===== src/rtl/instruction_fetch.sv =====
// Instruction fetch unit: drives the combinational ROM address from pc and
// registers each returned word with its address and a valid flag.
module instruction_fetch #(
  parameter int ADDR_W   = 4,
  parameter int DATA_W   = 8,
  parameter int PROG_LEN = 10,
  parameter int WRAP     = 0
) (
  input  logic              clk,
  input  logic              rst,
  output logic [ADDR_W-1:0] mem_addr,
  input  logic [DATA_W-1:0] mem_data,
  input  logic              stall,
  input  logic              jump_en,
  input  logic [ADDR_W-1:0] jump_addr,
  output logic [ADDR_W-1:0] pc,
  output logic [DATA_W-1:0] instr,
  output logic [ADDR_W-1:0] instr_pc,
  output logic              instr_valid,
  output logic              halted,
  output logic              fault
);

  typedef enum logic {
    RUN,
    HALT
  } state_t;

  localparam logic [ADDR_W-1:0] LAST_PC = ADDR_W'(PROG_LEN - 1);

  state_t state;
  logic   jump_legal;

  assign mem_addr   = pc;
  assign jump_legal = (jump_addr <= LAST_PC);

  // NOTE: every state element is assigned with <= so all registers update
  // together from the values present before the edge.
  always_ff @(posedge clk) begin
    if (rst) begin
      state       <= RUN;
      pc          <= '0;
      instr       <= '0;
      instr_pc    <= '0;
      instr_valid <= 1'b0;
      halted      <= 1'b0;
      fault       <= 1'b0;
    end else if (jump_en) begin
      // A jump flushes the word at the old pc, in RUN or HALT, stalled or not.
      instr_valid <= 1'b0;
      if (jump_legal) begin
        pc     <= jump_addr;
        state  <= RUN;
        halted <= 1'b0;
      end else begin
        fault  <= 1'b1;
        state  <= HALT;
        halted <= 1'b1;
      end
    end else if (state == HALT) begin
      instr_valid <= 1'b0;
    end else if (!stall) begin
      instr       <= mem_data;
      instr_pc    <= pc;
      instr_valid <= 1'b1;
      if (pc == LAST_PC) begin
        if (WRAP != 0) begin
          pc <= '0;
        end else begin
          state  <= HALT;
          halted <= 1'b1;
        end
      end else begin
        pc <= pc + 1'b1;
      end
    end
  end

endmodule


===== config.mk =====
export PLATFORM = ihp-sg13g2
export DESIGN_NAME = instruction_fetch
export DESIGN_NICKNAME = d
export VERILOG_FILES = /design/src/rtl/instruction_fetch.sv
export SDC_FILE = /design/constraint.sdc
export NUM_CORES = 1
export LEC_CHECK = 0
export BUFFER_PORTS_ARGS = -buffer_cell sg13g2_buf_2
export CORE_AREA = 17 17 80 83
export DETAILED_ROUTE_END_ITERATION = 10
export DIE_AREA = 0 0 97 100
export PLACE_DENSITY = 0.78
export REMOVE_ABC_BUFFERS = 1
export SLEW_MARGIN = 5
export SYNTH_ARGS = -nofsm -noshare
export SYNTH_HDL_FRONTEND = slang
export SYNTH_SLANG_ARGS = --single-unit

===== constraint.sdc =====
create_clock -name clk -period 1.1 [get_ports clk]
set_input_delay 0.11 -clock clk [delete_from_list [all_inputs] [get_ports clk]]
set_output_delay 0.11 -clock clk [all_outputs]
set_load 0.05 [all_outputs]

After elaboration in Yosys (flattened, before gate mapping)
Cells that the tools add are included.
{"block": "word_totals", "register_bits": 20, "output_inout_bits": 23, "elab_cells": 38}
{"block": "op_classes", "n_addsub": 1, "n_reduce_logical": 6, "eq_ne": 5, "n_bitwise": 4, "mux": 14, "magnitude_cmp": 1}
{"operator": "2-to-1 mux 4 bit", "count": 5}
{"operator": "2-to-1 mux 1 bit", "count": 9}
{"operator": "AND reduction 3 bit", "count": 2}
{"operator": "adder 4 x 1 -> 4 bit (second input constant)", "count": 1}
{"operator": "equality test 4 bit (second input constant)", "count": 1}
{"operator": "less-or-equal comparator 4 bit (second input constant)", "count": 1}
{"operator": "!= test 2 x 1 -> 1 bit (second input constant)", "count": 2}
{"operator": "!= test 2 bit (second input constant)", "count": 2}
{"operator": "NOT 1 bit", "count": 4}
{"operator": "AND reduction 4 bit", "count": 1}
{"operator": "OR reduction 3 bit", "count": 1}
{"operator": "AND reduction 2 bit", "count": 1}
{"operator": "nonzero test 2 bit", "count": 1}

Logic depth before layout (Yosys ltp)
Gate-level depths: netlist (run 1).
{"block": "logic_depth", "word_depth": 5, "ltp_mapped": 5, "depth_no_buf": 4}

Worst setup path before layout (run 1)
No wires, ideal clock.
{"block": "synth_timing", "path_type": "reg-to-reg", "start": "reg pc[1], in the netlist mem_addr[1]", "end": "reg pc[3], in the netlist mem_addr[3]", "n_path_buf": 0, "arrival_time_ns": 0.843, "path_stages_with_launch": 5, "path_slack_ns": 0.119, "setup_time_ns": 0.138, "period_less_slack_ns": 0.981, "cell_sequence": "dfrbpq_1 -> inv_1 -> nor4_2 -> o21ai_1 -> a221oi_1"}
{"block": "synth_between", "elab_chain_cells": 5, "word_cells_on_any_way": 8}
{"element": "start: declaration", "line": "16", "text": "output logic [ADDR_W-1:0] pc,"}
{"element": "start signal: assignment", "line": "52", "text": "pc <= jump_addr;"}
{"element": "start signal: assignment", "line": "74", "text": "pc <= pc + 1'b1;"}
{"element": "adder 4 x 1 -> 4 bit", "line": "74"}
{"element": "2-to-1 mux 4 bit", "line": "66", "text": "if (pc == LAST_PC) begin"}
{"element": "2-to-1 mux 4 bit", "line": "62", "text": "end else if (!stall) begin"}
{"element": "2-to-1 mux 4 bit", "line": "60", "text": "end else if (state == HALT) begin"}
{"element": "2-to-1 mux 4 bit", "line": "48", "text": "end else if (jump_en) begin"}
Parallel ways exist; a longest one is shown, timed or not. The select of a mux whose other input is x is not followed.
A chain may end at the register's enable or synchronous reset.

Worst setup path in the final report (run 1)
{"block": "layout_timing", "start": "reg state", "end": "reg instr[2]"}
{"block": "layout_between", "elab_chain_cells": 2}
{"element": "start: declaration", "line": "31", "text": "state_t state;"}
{"element": "start signal: assignment", "line": "41", "text": "state <= RUN;"}
{"element": "start signal: assignment", "line": "53", "text": "state <= RUN;"}
{"element": "start signal: assignment", "line": "57", "text": "state <= HALT;"}
{"element": "NOT 1 bit (no line)"}
{"element": "AND reduction 3 bit (no line)"}
{"element": "end signal: assignment", "line": "63", "text": "instr <= mem_data;"}
{"element": "end: declaration", "line": "17", "text": "output logic [DATA_W-1:0] instr,"}
Every way passes these cells.

==> results of run 1 <==
power by group:
group	internal, mW	switching (mW)
registers	1.02	0.0191
clock network	0.0903	0.142
logic	0.0669	0.146
total	1.18	0.307
placed cells by master (no fill, tap or decap), drive strengths merged:
master / netlist / final
a21o: 1 / 1
a21oi: 19 / 19
a221oi: 2 / 2
a22oi: 2 / 2
and4: 1 / 1
buf: 9 / 51
dfrbpq: 20 / 20
inv: 6 / 6
nand2: 24 / 24
nand2b: 2 / 2
nand3: 1 / 1
nand3b: 1 / 1
nor2: 4 / 4
nor2b: 2 / 2
nor3: 3 / 3
nor4: 2 / 2
o21ai: 7 / 7
or2: 2 / 2
or3: 1 / 1
or4: 1 / 1
tiehi: 1 / 20
cell type report:
type | instances | area share
Sequential cell | 20 | 0.425
Clock buffer | 5 | 0.0197
Timing Repair Buffer | 46 | 0.175
Inverter | 6 | 0.0142
Multi-Input combinational cell | 75 | 0.304
Tie cell | 20 | 0.0629
cell usage after synthesis (2+ instances only):
master	number
nor2b_1	2
a21oi_1	19
nor2_1	4
a221oi_1	2
nor3_2	2
dfrbpq_1	20
inv_1	6
buf_1	6
o21ai_1	7
a22oi_1	2
nand2_1	24
state kept, by name (all words and copies together), names as in the netlist:
register and flops:
mem_addr 4, halted 1, instr_valid 1, state 1, instr_pc 4, instr 8
fault 1
worst max-delay path, delay by kind of cell (launching register included):
kind,cells,cell delay (ns)
DFF,1,0.29
and+or+nand+nor,2,0.28
buffers and inverters,1,0.19
AOI/OAI and AO/OA,1,0.08
stage by stage:
step	cells	power, mW
floorplan	121	1.18
global placement	167	1.26
detailed placement	167	1.27
CTS	172	1.49
global route	172	1.54
finish	172	1.49
kinds of logic after synthesis:
kind of cell | count (synthesis)
other | 1
buffers and inverters | 15
AO/OA/AOI/OAI | 31
flip-flops | 20
AND/OR/NAND/NOR | 44
final timing paths:
path | depth (start not counted) | startpoint | to
max | 4 | state | instr[2]
max reg2reg | 4 | state | instr[2]
min | 3 | mem_data[4] | instr[4]
min reg2reg | 2 | instr[3] | instr[3]
metal layers:
metal	wire, um	GRT usage	vias up	part of all wire
Metal1	-	-	492	-
Metal2	2170	0.169	406	0.59
Metal3	1350	0.0722	14	0.37
Metal4	126	0.00320	0	0.035
Metal5	0	0	-	0
==> results.sh, run 1 <==
export IMPL_die_x_um=97
export IMPL_holdBufCountCts=0
export IMPL_syn_area_um2=1810
export IMPL_fill_cells=214
export IMPL_arrival_ns=1.02
export IMPL_final_setup_worst_slack_ns=0.139
export IMPL_clk_latency_ns=0.19
export IMPL_rows=16
export IMPL_avgSynthCellArea_um2=16.3
export IMPL_worst_path_largest_cell_delay_ns=0.29
export IMPL_post_dp_cell_area_um2=2260
export IMPL_cts_tree="done"
export IMPL_regArea_um2=980
export IMPL_synth_area_mux_share=0
export IMPL_power_density_nw_per_um2=644
export IMPL_final_core_util=0.612
export IMPL_cts_path_max_buffers=2
export IMPL_drive_gt1_frac=0.279
export IMPL_finish_instance_area_um2=2310
export IMPL_clk_pin_slew_worst_paths_ns=0.06
export IMPL_initial_core_util=0.480
export IMPL_tap_cells=0
export IMPL_netlist_area_leader_share=0.541
export IMPL_critPathKind="reg -> reg"
export IMPL_drtIter0Drc=53
export IMPL_cts_setup_buffers=0
export IMPL_antenna_found_initial=0
export IMPL_portBuffers=38
export IMPL_timing_final_crit_share=0.873
export IMPL_ant_nets=0
export IMPL_rsz0062_at_grt="no"
export IMPL_ir_worst_vdd_v=0.00699
export IMPL_antenna_cells=0
export IMPL_grt_max_degree=9
export IMPL_ios=39
export IMPL_fin_nets=190
export IMPL_place_gp_congestion=0.472
export IMPL_critPathSlowestCell="dfrbpq_1"
export IMPL_totalWireLength_mm=3.65
export IMPL_synthSimpleGateAreaFrac=0.222
export IMPL_relSlewSlack=0.931
export IMPL_overflow=0
export IMPL_setup_viol=0
export IMPL_area_delta_synth_final_pct=27.3
export IMPL_drt_first_pass_iters=4
export IMPL_crit_path_start_kind="register"
export IMPL_timing_fmax_mhz=1040
export IMPL_worst_pin_slew_ns=0.172
export IMPL_place_ws_ns=0.164
export IMPL_syn_inst=111
export IMPL_cp_max_fo=8
export IMPL_vias=912
export IMPL_final_setup_skew_ns=0.00462
export IMPL_drv_fanout=0
export IMPL_synthTopCellsByArea="dfrbpq_1 (54%), nand2_1 (9.6%), a21oi_1 (9.5%)"
export IMPL_fin_crit_ns=0.961
export IMPL_grt_pass1_vias=939
export IMPL_max_cap_violations=0
export IMPL_path_cells="or3_1, buf_1, nand2_1, a21oi_1"
export IMPL_ys_types=28
export IMPL_hpwl_mm=3.00
export IMPL_die_area_um2=9700
export IMPL_drc=0
export IMPL_status="finished clean"
export IMPL_hold_violations=0
export IMPL_synth_xor_area_frac=0
export IMPL_setup_tns_ns=0
export IMPL_die_h_um=100
export IMPL_avgViaCountPerCell=5.30
export IMPL_hp_class="in -> reg"
export IMPL_synth_compound_area_frac=0.165
export IMPL_cts_resized=0
export IMPL_slew_viol_final=0
export IMPL_clock_sinks=20
export IMPL_synth_largest_area_cell="dfrbpq_1"
export IMPL_wire_per_inst_um=21.2
export IMPL_multiInputGateArea_um2=702
export IMPL_core_area_um2=3770
export IMPL_synthFlopType="dfrbpq_1"
export IMPL_ys_seq_area_frac=0.541
export IMPL_hold_worst_slack_ns=0.0836
export IMPL_cts_buffers=5
export IMPL_grt_first_pass_wirelength_mm=5.76
export IMPL_end_kind="register"
export IMPL_track_usage=0.0572
export IMPL_cellLeakagePower_nw=100
export IMPL_clockRootBuffer="buf_2"
export IMPL_required_ns=1.16
export IMPL_cts_max_level=2
export IMPL_synth_comb_area_leader="simple AND/OR/NAND/NOR gates"
export IMPL_yosys_warnings=1
export IMPL_synth_seq_cells=20
export IMPL_rrSetupSlack_ns=0.14
Power figures use the tool's default switching activity.
==> run 2, diff against run 1 <==
CTS_BUF_LIST = sg13g2_buf_4 sg13g2_buf_8   (was not set)
==> run 2 against run 1 <==
Worst setup slack got worse by 0.00095 ns. Non-clock buffer count unchanged. Die area unchanged. Via count decreased by 0.22%. Clock power increased by 34%. Wire length decreased by 1.3%. Critical path type unchanged. Largest cell class unchanged. Highest routed layer unchanged.
==> results.sh, run 2 (synthesis results as in run 1) <==
export IMPL_status="finished clean"
export IMPL_cp_max_fo=8
export IMPL_clk_latency_ns=0.18
export IMPL_critPathKind="reg -> reg"
export IMPL_setup_viol=0
export IMPL_drv_fanout=0
export IMPL_hold_worst_slack_ns=0.0930
export IMPL_p_total_mw=1.57
export IMPL_largest_register="instr"
export IMPL_initial_core_util=0.480
export IMPL_regArea_um2=980
export IMPL_cts_path_max_buffers=2
export IMPL_place_gp_congestion=0.472
export IMPL_timing_final_crit_share=0.874
export IMPL_critPathSlowestCell="dfrbpq_1"
export IMPL_path_cells="or3_1, buf_1, nand2_1, a21oi_1"
export IMPL_worst_pin_slew_ns=0.172
export IMPL_slew_viol_final=0
export IMPL_required_ns=1.15
export IMPL_crit_path_start_kind="register"
export IMPL_clock_sinks=20
export IMPL_layout_common_cells="buf_2 (38), nand2_1 (24), dfrbpq_1 (20), tiehi (20), a21oi_1 (19)"
export IMPL_wire_per_inst_um=20.9
export IMPL_tap_cells=0
export IMPL_die_x_um=97
export IMPL_die_area_um2=9700
export IMPL_clockRootBuffer="buf_4"
export IMPL_timing_fmax_mhz=1040
export IMPL_hpwl_mm=3.00
export IMPL_fill_cells=213
export IMPL_arrival_ns=1.02
export IMPL_cts_setup_buffers=0
export IMPL_cts_tree="done"
export IMPL_max_cap_violations=0
export IMPL_critPathLaunch="state"
export IMPL_fin_crit_ns=0.962
export IMPL_antenna_found_initial=0
export IMPL_track_usage=0.0556
export IMPL_holdBufCountCts=0
export IMPL_grt_max_degree=9
export IMPL_drtIter0Drc=62
export IMPL_area_delta_synth_final_pct=28.8
export IMPL_portBuffers=38
export IMPL_cts_buffers=5
export IMPL_ir_worst_vdd_v=0.00763
export IMPL_end_kind="register"
export IMPL_final_setup_skew_ns=0.00175
export IMPL_relSlewSlack=0.931
export IMPL_overflow=0
export IMPL_cts_max_level=2
export IMPL_fin_nets=190
export IMPL_cts_resized=0
export IMPL_core_area_um2=3770
export IMPL_vias=910
export IMPL_largest_reg_flops=8
export IMPL_cellLeakagePower_nw=99.1
export IMPL_antenna_cells=0
export IMPL_drt_first_pass_iters=4
export IMPL_hp_class="in -> reg"
export IMPL_grt_pass1_vias=944
export IMPL_worst_path_largest_cell_delay_ns=0.28
export IMPL_rows=16
export IMPL_hold_violations=0
export IMPL_die_h_um=100
export IMPL_drc=0
export IMPL_grt_first_pass_wirelength_mm=5.74
export IMPL_drive_gt1_frac=0.279
export IMPL_worstReg2RegStart="state"
export IMPL_final_common_cell="buf_2"
export IMPL_clk_pin_slew_worst_paths_ns=0.04
export IMPL_min_from="mem_data[4]"
export IMPL_ios=39
export IMPL_rsz0062_at_grt="no"
export IMPL_totalWireLength_mm=3.60
export IMPL_multiInputGateArea_um2=702
export IMPL_power_density_nw_per_um2=672
export IMPL_avgViaCountPerCell=5.29
export IMPL_ant_nets=0
## run 2: cell types whose count changed in the layout (fill, tap and decap cells not counted)
cell,delta
buf_4,+5
buf_2,-5
## run 2: final cells by class
type / count / area share
Tie cell: 20 / 0.0622
Sequential cell: 20 / 0.420
Multi-Input combinational cell: 75 / 0.301
Timing Repair Buffer: 46 / 0.172
Inverter: 6 / 0.0140
Clock buffer: 5 / 0.0311
## run 2: power breakdown
part / switching (mW) / internal, mW
clock network: 0.145 / 0.167
logic: 0.146 / 0.0669
registers: 0.0191 / 1.03
## run 2: worst paths after layout
path	cells past startpoint	end	slack [ns]
max	4	instr[2]	0.14
min	3	instr[4]	0.09
max reg2reg	4	instr[2]	0.14
min reg2reg	2	instr[3]	0.30
## run 2: through the flow
stage	area, um^2	worst slack, ns	util	std cells	TNS, ns
2_1_floorplan	1860	-0.0457	-	121	-0.0759
3_3_place_gp	2260	0.207	0.600	167	0
3_5_place_dp	2260	0.164	0.600	167	0
4_1_cts	2340	0.150	0.619	172	0
5_1_grt	2340	0.0867	0.619	172	0
6_report	2340	0.138	0.619	172	0
## run 2: worst max-delay path: cells and delay by family (launching register included)
family / cells / cell delay, ns
AND/OR/NAND/NOR: 2 / 0.28
flip-flops: 1 / 0.28
buffers and inverters: 1 / 0.19
AO/OA/AOI/OAI: 1 / 0.08
## run 2: metal layers
metal,global-route usage,wire (um)
Metal2,0.160,2190
Metal3,0.0733,1350
Metal4,0.00320,54
Metal5,0,0
==> run 3, diff against run 2 <==
CELL_PAD_IN_SITES_DETAIL_PLACEMENT = 2   (was not set)
CELL_PAD_IN_SITES_GLOBAL_PLACEMENT = 2   (was not set)
CORE_AREA = not set   (was 17 17 80 83)
CORE_MARGIN = 17   (was not set)
CORE_UTILIZATION = 32   (was not set)
DIE_AREA = not set   (was 0 0 97 100)
PLACE_DENSITY = 0.85   (was 0.78)
==> run 3 against run 2 <==
Combinational power hardly changed. Final cell count is 0.58% lower. Critical endpoint unchanged. Flip-flop and latch count unchanged. Fmax is 3.6% lower. Clock power grew 7.1%. Global-route usage about the same. Non-clock buffer count fell by 1. Die area grew 23%. Power is 1.7% higher.
==> results.sh, run 3 (synthesis results as in run 1) <==
export IMPL_status="finished clean"
export IMPL_critPathKind="reg -> reg"
export IMPL_core_area_um2=5380
export IMPL_tap_cells=0
export IMPL_timing_final_crit_share=0.907
export IMPL_cellLeakagePower_nw=192
export IMPL_area_delta_synth_final_pct=28.4
export IMPL_relSlewSlack=0.926
export IMPL_hp_class="in -> reg"
export IMPL_drive_gt1_frac=0.281
export IMPL_drt_first_pass_iters=4
export IMPL_rows=19
export IMPL_initial_core_util=0.337
export IMPL_crit_buf_inv=1
export IMPL_max_cap_violations=0
export IMPL_drc=0
export IMPL_slew_viol_final=0
export IMPL_die_h_um=109
export IMPL_grt_max_degree=9
export IMPL_hold_path_depth=2
export IMPL_portBuffers=38
export IMPL_cts_path_max_buffers=2
export IMPL_crit_cells=4
export IMPL_clk_pin_slew_worst_paths_ns=0.05
export IMPL_wire_per_inst_um=25.8
export IMPL_place_gp_congestion=0.490
export IMPL_crit_path_start_kind="register"
export IMPL_finish_instance_area_um2=2330
export IMPL_hold_worst_slack_ns=0.0845
export IMPL_antenna_cells=0
export IMPL_cp_max_fo=8
export IMPL_drtIter0Drc=26
export IMPL_cp_top_family="simple AND/OR/NAND/NOR gates"
export IMPL_cts_max_level=2
export IMPL_rsz0062_at_grt="no"
export IMPL_layout_common_cells="buf_2 (38), nand2_1 (24), dfrbpq_1 (20), tiehi (20), a21oi_1 (19)"
export IMPL_track_usage=0.0553
export IMPL_regArea_um2=980
export IMPL_overflow=0
export IMPL_arrival_ns=1.05
export IMPL_r2r_worst_path_cells=4
export IMPL_power_density_nw_per_um2=685
export IMPL_drv_fanout=0
export IMPL_cts_buffers=5
export IMPL_ios=39
export IMPL_placed_cells=166
export IMPL_final_core_util=0.433
export IMPL_final_common_cell="buf_2"
export IMPL_fin_nets=189
export IMPL_worst_path_largest_cell_delay_ns=0.29
export IMPL_final_instance_count_excl_fill=171
export IMPL_p_total_mw=1.60
export IMPL_ir_worst_vdd_v=0.00267
export IMPL_setup_viol=0
export IMPL_clk_latency_ns=0.19
export IMPL_post_dp_cell_area_um2=2260
export IMPL_routed_wl_metal3_mm=1.71
export IMPL_fill_cells=386
export IMPL_clock_sinks=20
export IMPL_fin_crit_ns=0.998
export IMPL_ant_nets=0
export IMPL_totalWireLength_mm=4.41
export IMPL_required_ns=1.16
export IMPL_path_cells="or3_1, buf_1, nand2_1, a21oi_1"
export IMPL_wirelength_metal2_mm=2.65
export IMPL_vias=914
export IMPL_avgViaCountPerCell=5.35
export IMPL_largest_register="instr"
export IMPL_largest_reg_flops=8
export IMPL_antenna_found_initial=0
export IMPL_timing_fmax_mhz=1000
export IMPL_worst_pin_slew_ns=0.185
export IMPL_hpwl_mm=3.62
export IMPL_hold_violations=0
export IMPL_metal4_length_um=49
export IMPL_cts_tree="done"
export IMPL_final_setup_skew_ns=0.00917
export IMPL_grt_pass1_vias=1034
export IMPL_die_x_um=109
export IMPL_end_kind="register"
export IMPL_cts_setup_buffers=0
export IMPL_cts_resized=0
export IMPL_multiInputGateArea_um2=702
export IMPL_grt_first_pass_wirelength_mm=7.12
export IMPL_holdBufCountCts=0
export IMPL_clockRootBuffer="buf_4"
export IMPL_critPathSlowestCell="dfrbpq_1"
export IMPL_die_area_um2=11900
==> run 3: cell types whose count changed in the layout (fill, tap and decap cells not counted), sizes merged <==
cell	delta
buf	-1
==> run 3: worst paths after layout <==
| path | endpoint | slack (ns) | start |
|---|---|---|---|
| max | instr[2] | 0.10 | state |
| min | halted | 0.08 | rst |
| max reg2reg | instr[2] | 0.10 | state |
| min reg2reg | fault | 0.29 | fault |
==> run 3: cell type report <==
cell class	count	area share
flip-flops and latches	20	0.421
inverters	6	0.0140
repair buffers	45	0.170
multi-input cells	75	0.302
tie cells	20	0.0624
clock buffers	5	0.0312
==> run 3: stage by stage <==
stage | setup slack [ns] | TNS, ns
global route | 0.0110 | 0
floorplan | -0.0457 | -0.0759
detailed placement | 0.113 | 0
finish | 0.102 | 0
CTS | 0.0873 | 0
global placement | 0.190 | 0
==> run 3: metal layers <==
layer / GRT usage / up-vias / share of wire
Metal3: 0.0775 / 10 / 0.39
Metal2: 0.154 / 409 / 0.60
Metal4: 0 / 0 / 0.011
Metal1: - / 495 / -
Metal5: 0 / - / 0
==> run 3: report_power, final <==
part,switching (mW),internal [mW],total [mW]
Sequential,0.0207,1.02,1.05
Combinational,0.150,0.0664,0.216
Clock,0.166,0.167,0.334
==> run 3: worst register-to-register path: cells and delay by family, from the launching register on <==
| kind | cells | stage delay [ns] |
|---|---|---|
| AOI/OAI and AO/OA | 1 | 0.09 |
| and+or+nand+nor | 2 | 0.31 |
| buffers and inverters | 1 | 0.18 |
| DFF | 1 | 0.29 |
